File: src/rtl/cache_bus_requester.sv
// Cache-side bus master: bids for the shared bus on a miss, issues one
// line-aligned read, collects BEATS data beats and returns the assembled line.
module cache_bus_requester #(
    parameter int unsigned ADDR_W = 64,
    parameter int unsigned DATA_W = 64,
    parameter int unsigned BEATS  = 8
) (
    input  logic                      clk,
    input  logic                      reset,
    input  logic                      req_valid,
    input  logic [ADDR_W-1:0]         req_addr,
    output logic                      req_ready,
    output logic                      resp_valid,
    output logic [BEATS*DATA_W-1:0]   resp_line,
    output logic                      bus_bid,
    input  logic                      bus_grant,
    output logic                      bus_addr_valid,
    output logic [ADDR_W-1:0]         bus_addr,
    input  logic                      bus_addr_ready,
    input  logic                      bus_rdata_valid,
    input  logic [DATA_W-1:0]         bus_rdata
);

    localparam int unsigned LINE_W = BEATS * DATA_W;
    localparam int unsigned CNT_W  = $clog2(BEATS);
    localparam int unsigned OFF_W  = $clog2(LINE_W / 8);
    localparam logic [ADDR_W-1:0] LINE_MASK = ~ADDR_W'(0) << OFF_W;

    typedef enum logic [2:0] {
        S_IDLE,
        S_BID,
        S_ADDR,
        S_FILL,
        S_DONE,
        S_RELEASE
    } state_t;

    state_t              state_q, state_d;
    logic                req_ready_q, req_ready_d;
    logic                resp_valid_q, resp_valid_d;
    logic [LINE_W-1:0]   resp_line_q, resp_line_d;
    logic                bus_bid_q, bus_bid_d;
    logic                bus_addr_valid_q, bus_addr_valid_d;
    logic [ADDR_W-1:0]   bus_addr_q, bus_addr_d;
    logic [CNT_W-1:0]    cnt_q, cnt_d;

    // Next-state and registered-output logic
    always_comb begin
        state_d          = state_q;
        req_ready_d      = req_ready_q;
        resp_valid_d     = 1'b0;
        resp_line_d      = resp_line_q;
        bus_bid_d        = bus_bid_q;
        bus_addr_valid_d = bus_addr_valid_q;
        bus_addr_d       = bus_addr_q;
        cnt_d            = cnt_q;

        case (state_q)
            S_IDLE: begin
                if (req_valid) begin
                    bus_addr_d  = req_addr & LINE_MASK;
                    req_ready_d = 1'b0;
                    bus_bid_d   = 1'b1;
                    state_d     = S_BID;
                end
            end
            S_BID: begin
                if (bus_grant) begin
                    bus_addr_valid_d = 1'b1;
                    state_d          = S_ADDR;
                end
            end
            S_ADDR: begin
                // rdata on the accept cycle is deliberately dropped
                if (bus_addr_ready) begin
                    bus_addr_valid_d = 1'b0;
                    cnt_d            = '0;
                    state_d          = S_FILL;
                end
            end
            S_FILL: begin
                if (bus_rdata_valid) begin
                    for (int unsigned i = 0; i < BEATS; i++) begin
                        if (cnt_q == CNT_W'(i)) begin
                            resp_line_d[i*DATA_W +: DATA_W] = bus_rdata;
                        end
                    end
                    cnt_d = cnt_q + CNT_W'(1);
                    if (cnt_q == CNT_W'(BEATS - 1)) begin
                        resp_valid_d = 1'b1;
                        bus_bid_d    = 1'b0;
                        state_d      = S_DONE;
                    end
                end
            end
            S_DONE: begin
                state_d = S_RELEASE;
            end
            S_RELEASE: begin
                // Wait out the lagging grant so it is never mistaken for a new one
                if (!bus_grant) begin
                    req_ready_d = 1'b1;
                    state_d     = S_IDLE;
                end
            end
            default: begin
                state_d          = S_IDLE;
                req_ready_d      = 1'b1;
                bus_bid_d        = 1'b0;
                bus_addr_valid_d = 1'b0;
                cnt_d            = '0;
            end
        endcase
    end

    always_ff @(posedge clk or negedge reset) begin
        if (!reset) begin
            state_q          <= S_IDLE;
            req_ready_q      <= 1'b1;
            resp_valid_q     <= 1'b0;
            resp_line_q      <= '0;
            bus_bid_q        <= 1'b0;
            bus_addr_valid_q <= 1'b0;
            bus_addr_q       <= '0;
            cnt_q            <= '0;
        end else begin
            state_q          <= state_d;
            req_ready_q      <= req_ready_d;
            resp_valid_q     <= resp_valid_d;
            resp_line_q      <= resp_line_d;
            bus_bid_q        <= bus_bid_d;
            bus_addr_valid_q <= bus_addr_valid_d;
            bus_addr_q       <= bus_addr_d;
            cnt_q            <= cnt_d;
        end
    end

    assign req_ready      = req_ready_q;
    assign resp_valid     = resp_valid_q;
    assign resp_line      = resp_line_q;
    assign bus_bid        = bus_bid_q;
    assign bus_addr_valid = bus_addr_valid_q;
    assign bus_addr       = bus_addr_q;

endmodule
File: config.mk
export PLATFORM = ihp-sg13g2
export DESIGN_NAME = cache_bus_requester
export DESIGN_NICKNAME = d
export VERILOG_FILES = /design/src/rtl/cache_bus_requester.sv
export SDC_FILE = /design/constraint.sdc
export NUM_CORES = 1
export LEC_CHECK = 0
export BUFFER_PORTS_ARGS = -buffer_cell sg13g2_buf_4
export CAP_MARGIN = 10
export CORE_UTILIZATION = 30
export DETAILED_ROUTE_END_ITERATION = 6
export PLACE_DENSITY_LB_ADDON = 0.2
export SETUP_SLACK_MARGIN = 0.02
export SLEW_MARGIN = 5
export SYNTH_ARGS = -nofsm -noshare
export SYNTH_HDL_FRONTEND = slang
export SYNTH_SLANG_ARGS = --single-unit
File: constraint.sdc
create_clock -name clk -period 2.4 [get_ports clk]
set_clock_uncertainty 0.15 [all_clocks]
set_input_delay 0.6 -clock clk [delete_from_list [all_inputs] [get_ports clk]]
set_output_delay 0.6 -clock clk [all_outputs]
set_load 0.05 [all_outputs]
==> impl_metrics.ini, run 1 <==
[outcome]
status = finished with violations
violations = max-fanout violations

[cells_and_area]
num-nets-final = 2381
post-route-util_pct = 41.3
area_delta_synth_final_pct = 35.8
drive_gt1_share_pct = 38.5
diodes = 0

[floorplanning]
core_area_sq_mm = 0.136
placementRows = 97
well_tap_count = 0
die_w_um = 406
die_y_um = 406
io_pins = 714
dieArea_sq_mm = 0.165
floorplan.initialDensity_pct = 30.4

[drt]
vias = 13800
wl_metal2_um = 56700
totalWireLength_um = 110000
metal4_length_um = 813
drt_iter0_markers = 553
drcViolationCount = 0
via_per_inst = 6.10
wl_metal3_um = 52300
ant_nets = 0
wl_per_cell_um = 48.8
firstDrtPassIters = 4

[synth]
synthTopCellsByArea = dfrbpq_1 (69%), mux2_1 (25%), buf_8 (2.5%)
synthCells = 1356
synth_seq_cells = 580
synth.largest_area_cell = dfrbpq_1
synth_top_area_share_pct = 68.9
yosysWarnings = 1
seq_area_frac_synth_pct = 68.9
synth_area_per_cell_sq_um = 30.4
synth_cell_types = 24
syn_area_sq_mm = 0.0412

[cts]
clk_latency_ns = 0.38
hold_buffers = 0
clock_path_buffers = 3
cts_max_level = 4
cts_tree = built
cts_setup_buffers = 0
clkTransAtPathRegs_ns = 0.03
cts_buffers = 90
cts_num_sinks = 580
ctsRootBufferMaster = buf_16
cts_resized = 0

[pwr]
power_leakage_uw = 5.55
power_density_mw_per_mm2 = 850
ir_drop_uv = 11500

[grt]
grt_pass1_wl_um = 152000
antenna_found_initial = 1
grt.total_usage_pct = 8.51
grt_start_max_net_pins = 17
overflow = 0
grt_pass1_vias = 15900

[sta]
slew_headroom_pct = 85.5
worst_pin_slew_ns = 0.365
finalCritPeriodShare_pct = 76.9
rsz0062_at_grt = no
drv_fanout = 1
setup_tns_ns = 0
max_freq_mhz = 542
fin_crit_ns = 1.85
report.final.slew_viol_count = 0
setup_violations = 0
hold_violations = 0

[worst_hold_path]
hold_path_end = req_ready$_DFFE_PN1P_
hp-class = flip-flop to flip-flop
hold_depth = 2
hold_start = req_ready$_DFFE_PN1P_

[place]
gp_congestion = 0.609
placement.io_buffers = 701
dp_hpwl_um = 87600

[worst_setup_path]
worstPathArrival_ns = 1.90
criticalPathCategory = input port to flip-flop
worstSetupEndpointType = flip-flop
r2r_slack_ns = 0.57
critPathLaunchType = input port
crit_required_ns = 2.46
r2r-end = resp_line[471]$_DFFE_PN0P_
ff2ff_path_depth = 6
timing.rr.start = state_q[0]$_DFFE_PN0P_
crit_fanout = 8

[flow_run]
max-cap-violations = 0
## synth_stat cells
cell type and n:
nor2_2 1, or2_1 2, nand2b_2 1, nor3_1 2, nor3_2 1, buf_2 10
nor2b_1 6, mux2_1 572, nor4_2 3, nand3b_1 1, buf_4 13, nand3_1 3
nand4_1 5, a22oi_1 1, inv_1 7, dfrbpq_1 580, a21o_1 1, tielo 1
buf_1 73, o21ai_1 13, nor2_1 2, buf_8 44, a21oi_1 5, nand2_1 9
## cell usage in the layout (no fill, tap or decap), drive strengths merged
cell,n
nor2b,6
tielo,6
nand2,9
inv,8
nor2,3
a22oi,1
nor3,3
nand3b,1
o21ai,13
nand2b,1
mux2,572
nand4,5
buf,1031
a21oi,5
a21o,1
or2,2
dfrbpq,580
nor4,3
nand3,3
## per-layer routing
metal | vias up | global-route usage [%] | part of all wire (%)
Metal1 | 6993 | - | -
Metal2 | 6695 | 19.6 | 52
Metal3 | 65 | 14.7 | 48
Metal4 | 0 | 0.0837 | 0.74
Metal5 | - | 0 | 0
## per-stage QoR
| stage | total power [uW] | hold WS (ns) | cells | area [sq um] | setup WS (ns) |
|---|---|---|---|---|---|
| 6_report | 47600 | 0.163 | 2253 | 56000 | 0.555 |
| 3_5_place_dp | 39100 | 0.151 | 2155 | 51600 | 0.133 |
| 3_3_place_gp | 39000 | 0.149 | 2155 | 51600 | 0.143 |
| 4_1_cts | 48000 | 0.160 | 2253 | 56000 | 0.513 |
| 2_1_floorplan | 31300 | 0.122 | 1361 | 41300 | 0.734 |
| 5_1_grt | 49200 | 0.0156 | 2253 | 56000 | 0.214 |
## cells by family after synthesis
group	after synthesis	share of synthesized area, %
AO/OA/AOI/OAI	20	0.453
buffers and inverters	147	4.57
flip-flops	580	68.9
multiplexers	572	25.2
other	1	0.0176
AND/OR/NAND/NOR	36	0.902
## sequential cells by signal, summed over array words and instances, names as in the netlist
| register | cells |
|---|---|
| bus_addr_valid | 1 |
| resp_line | 512 |
| cnt_q | 3 |
| state_q | 3 |
| bus_addr | 58 |
| req_ready | 1 |
| resp_valid | 1 |
| bus_bid | 1 |
## power by group
group | switching, uW | internal [uW]
logic | 10600 | 6960
registers | 1900 | 19400
clock network | 2960 | 5870
total | 15400 | 32200
## critical path, stage by stage
cell and delay, ns:
buf_4 0.08, nand3_1 0.14, nor2_2 0.12, nand4_1 0.30, buf_4 0.21, buf_1 0.25
mux2_1 0.19
## how the worst max path moves through the flow
stage,start,to,cells past startpoint
2_1_floorplan,bus_rdata_valid,resp_line[100]$_DFFE_PN0P_,6
3_3_place_gp,bus_rdata_valid,resp_line[457]$_DFFE_PN0P_,7
3_5_place_dp,bus_rdata_valid,resp_line[455]$_DFFE_PN0P_,7
4_1_cts,bus_rdata_valid,resp_line[465]$_DFFE_PN0P_,7
5_1_grt,state_q[0]$_DFFE_PN0P_,resp_line[475]$_DFFE_PN0P_,6
6_report,bus_rdata_valid,resp_line[471]$_DFFE_PN0P_,7
## area by class of cell
type / instances / area [sq um]
Clock buffer: 97 / 4400
Clock inverter: 1 / 10.9
Fill cell: 7646 / 79700
Inverter: 7 / 38.1
Multi-Input combinational cell: 628 / 10900
Sequential cell: 580 / 28400
Tie cell: 6 / 43.5
Timing Repair Buffer: 934 / 12100
No activity file was read; power rests on OpenSTA's default activity.
==> run 2, diff against run 1 <==
clock period = 1.5 ns   (was 2.4 ns; I/O delays follow)
==> impl_metrics.ini, run 2 (same netlist as run 1, synthesis figures left out) <==
[outcome]
status = finished with violations
violations = max-fanout violations

[floorplanning]
core_area_sq_mm = 0.136
placementRows = 97
io_pins = 714
well_tap_count = 0
floorplan.initialDensity_pct = 30.4
dieArea_sq_mm = 0.165
die_y_um = 406
die_w_um = 406

[worst_setup_path]
ff2ff_path_depth = 8
startpoint = state_q[0]$_DFFE_PN0P_
crit_family = simple AND/OR/NAND/NOR gates
r2r_slack_ns = 0.02
cp_slowest_cell = nand2b_2
crit_chain = nand3_1 > nand2b_2 > buf_1 > nor4_2 > buf_2 > buf_8 > buf_8 > mux2_1
critical_path.most_common_cell = buf_8
crit_required_ns = 1.57
critPathLaunchType = flip-flop
max_stage_delay_ns = 0.19
crit_fanout = 8
criticalPathCategory = flip-flop to flip-flop
worstSetupEndpointType = flip-flop
r2r-end = resp_line[21]$_DFFE_PN0P_
timing.rr.start = state_q[0]$_DFFE_PN0P_
crit_buf_inv = 4
worstPathArrival_ns = 1.54

[cts]
cts_tree = built
clkTransAtPathRegs_ns = 0.02
clk_latency_ns = 0.33
cts_buffers = 90
clock_path_buffers = 3
cts_max_level = 4
ctsRootBufferMaster = buf_16
cts_num_sinks = 580

[place]
placement.io_buffers = 701
dp_hpwl_um = 87600
gp_congestion = 0.607

[cells_and_area]
final_cell_mix = buf_4 (730), dfrbpq_1 (580), mux2_1 (572)
num-nets-final = 2462
area_delta_synth_final_pct = 44.0
diodes = 0
largest_register_ffs = 512
drive_gt1_share_pct = 42.7
layout_commonest_cell = buf_4

[drt]
wl_per_cell_um = 46.8
drcViolationCount = 0
via_per_inst = 5.96
totalWireLength_um = 109000
ant_nets = 0
firstDrtPassIters = 4
wl_metal3_um = 51800
vias = 13900
wl_metal2_um = 56600
drt_iter0_markers = 552
metal4_length_um = 749

[grt]
overflow = 0
grt_pass1_vias = 16100
grt.total_usage_pct = 8.42
grt_start_max_net_pins = 17
antenna_found_initial = 0
grt_pass1_wl_um = 151000

[pwr]
p_comb_share_pct = 37.6
power_leakage_uw = 5.42
seqPwrFrac_pct = 44.1
clock_power_share_pct = 18.3
p_int_uw = 52400
swShare_pct = 32.1
ir_drop_uv = 20400
power_switching_uw = 24800
power_density_mw_per_mm2 = 1300

[sta]
hold_slack_ns = 0.0850
fin_crit_ns = 1.48
hold_violations = 0
max_freq_mhz = 678
slew_headroom_pct = 90.5
finalCritPeriodShare_pct = 98.4
rsz0062_at_grt = yes
setup_tns_ns = 0
drv_fanout = 1
worst_pin_slew_ns = 0.239
report.final.slew_viol_count = 0
setup_violations = 0

[worst_hold_path]
hp-class = input port to flip-flop
hold_depth = 2
hold_path_end = bus_addr[53]$_DFFE_PN0P_
hold_start = req_addr[53]

[flow_run]
max-cap-violations = 0
[run 2: cell count changes in the layout (fill, tap and decap cells not counted)]
cell / delta
buf_1: -68
buf_16: +40
buf_2: +12
buf_4: +17
buf_8: +60
dlygate4sd3_1: +20
[run 2: layout make-up]
cell class	instances	area [sq um]
Multi-Input combinational cell	628	10900
Fill cell	7452	76300
Timing Repair Buffer	1015	15600
Tie cell	6	43.5
Clock buffer	97	4400
Inverter	7	38.1
Clock inverter	1	10.9
Sequential cell	580	28400
[run 2: power groups by stage]
stage / logic (uW) / registers [uW] / clock network, uW
global route: 30200 / 34700 / 14800
global placement: 28700 / 34200 / 0
detailed placement: 28800 / 34200 / 0
CTS: 28800 / 34200 / 14300
finish: 29000 / 34100 / 14100
floorplan: 5560 / 44600 / 0
[run 2: worst max path at each step]
stage | to | slack (ns) | cells after the start
floorplan | resp_line[100]$_DFFE_PN0P_ | 0.06 | 6
global route | resp_line[2]$_DFFE_PN0P_ | -0.1 | 8
finish | resp_line[21]$_DFFE_PN0P_ | 0.02 | 8
global placement | resp_line[360]$_DFFE_PN0P_ | -0.39 | 9
detailed placement | resp_line[231]$_DFFE_PN0P_ | -0.64 | 8
CTS | resp_line[391]$_DFFE_PN0P_ | 0.02 | 7
[run 2: stage by stage]
| stage | setup WS, ns | power [uW] | utilization (%) | cells | area [sq um] |
|---|---|---|---|---|---|
| after global routing | -0.0992 | 79700 | 43.8 | 2334 | 59400 |
| after global placement | -0.391 | 62900 | 39.2 | 2190 | 53200 |
| after floorplan | 0.0588 | 50100 | - | 1361 | 41300 |
| after detailed placement | -0.641 | 63000 | 39.3 | 2193 | 53300 |
| final | 0.0247 | 77200 | 43.8 | 2334 | 59400 |
| after CTS | 0.0237 | 77200 | 42.8 | 2311 | 58000 |
[run 2: what timing repair did]
action | CTS | global route
hold endpoints to repair | 17 | 3
gates resized for setup | 3 | 85
gates cloned | 0 | 0
setup buffers | 4 | 20
endpoints found under the setup margin | 208 | 428
hold buffers | 17 | 3
pin swaps | 3 | 4
[run 2: worst reg2reg max path, stage delays in order (launching register included)]
cell and delay (ns):
dfrbpq_1 0.18, nand3_1 0.11, nand2b_2 0.19, buf_1 0.11, nor4_2 0.13, buf_2 0.13, buf_8 0.10, buf_8 0.10
mux2_1 0.16
[run 2: per-layer routing]
| metal | GRT usage, % | vias up | part of all wire, % |
|---|---|---|---|
| Metal1 | - | 7144 | - |
| Metal5 | 0 | - | 0 |
| Metal3 | 14.6 | 80 | 47 |
| Metal4 | 0.0583 | 0 | 0.69 |
| Metal2 | 19.4 | 6688 | 52 |
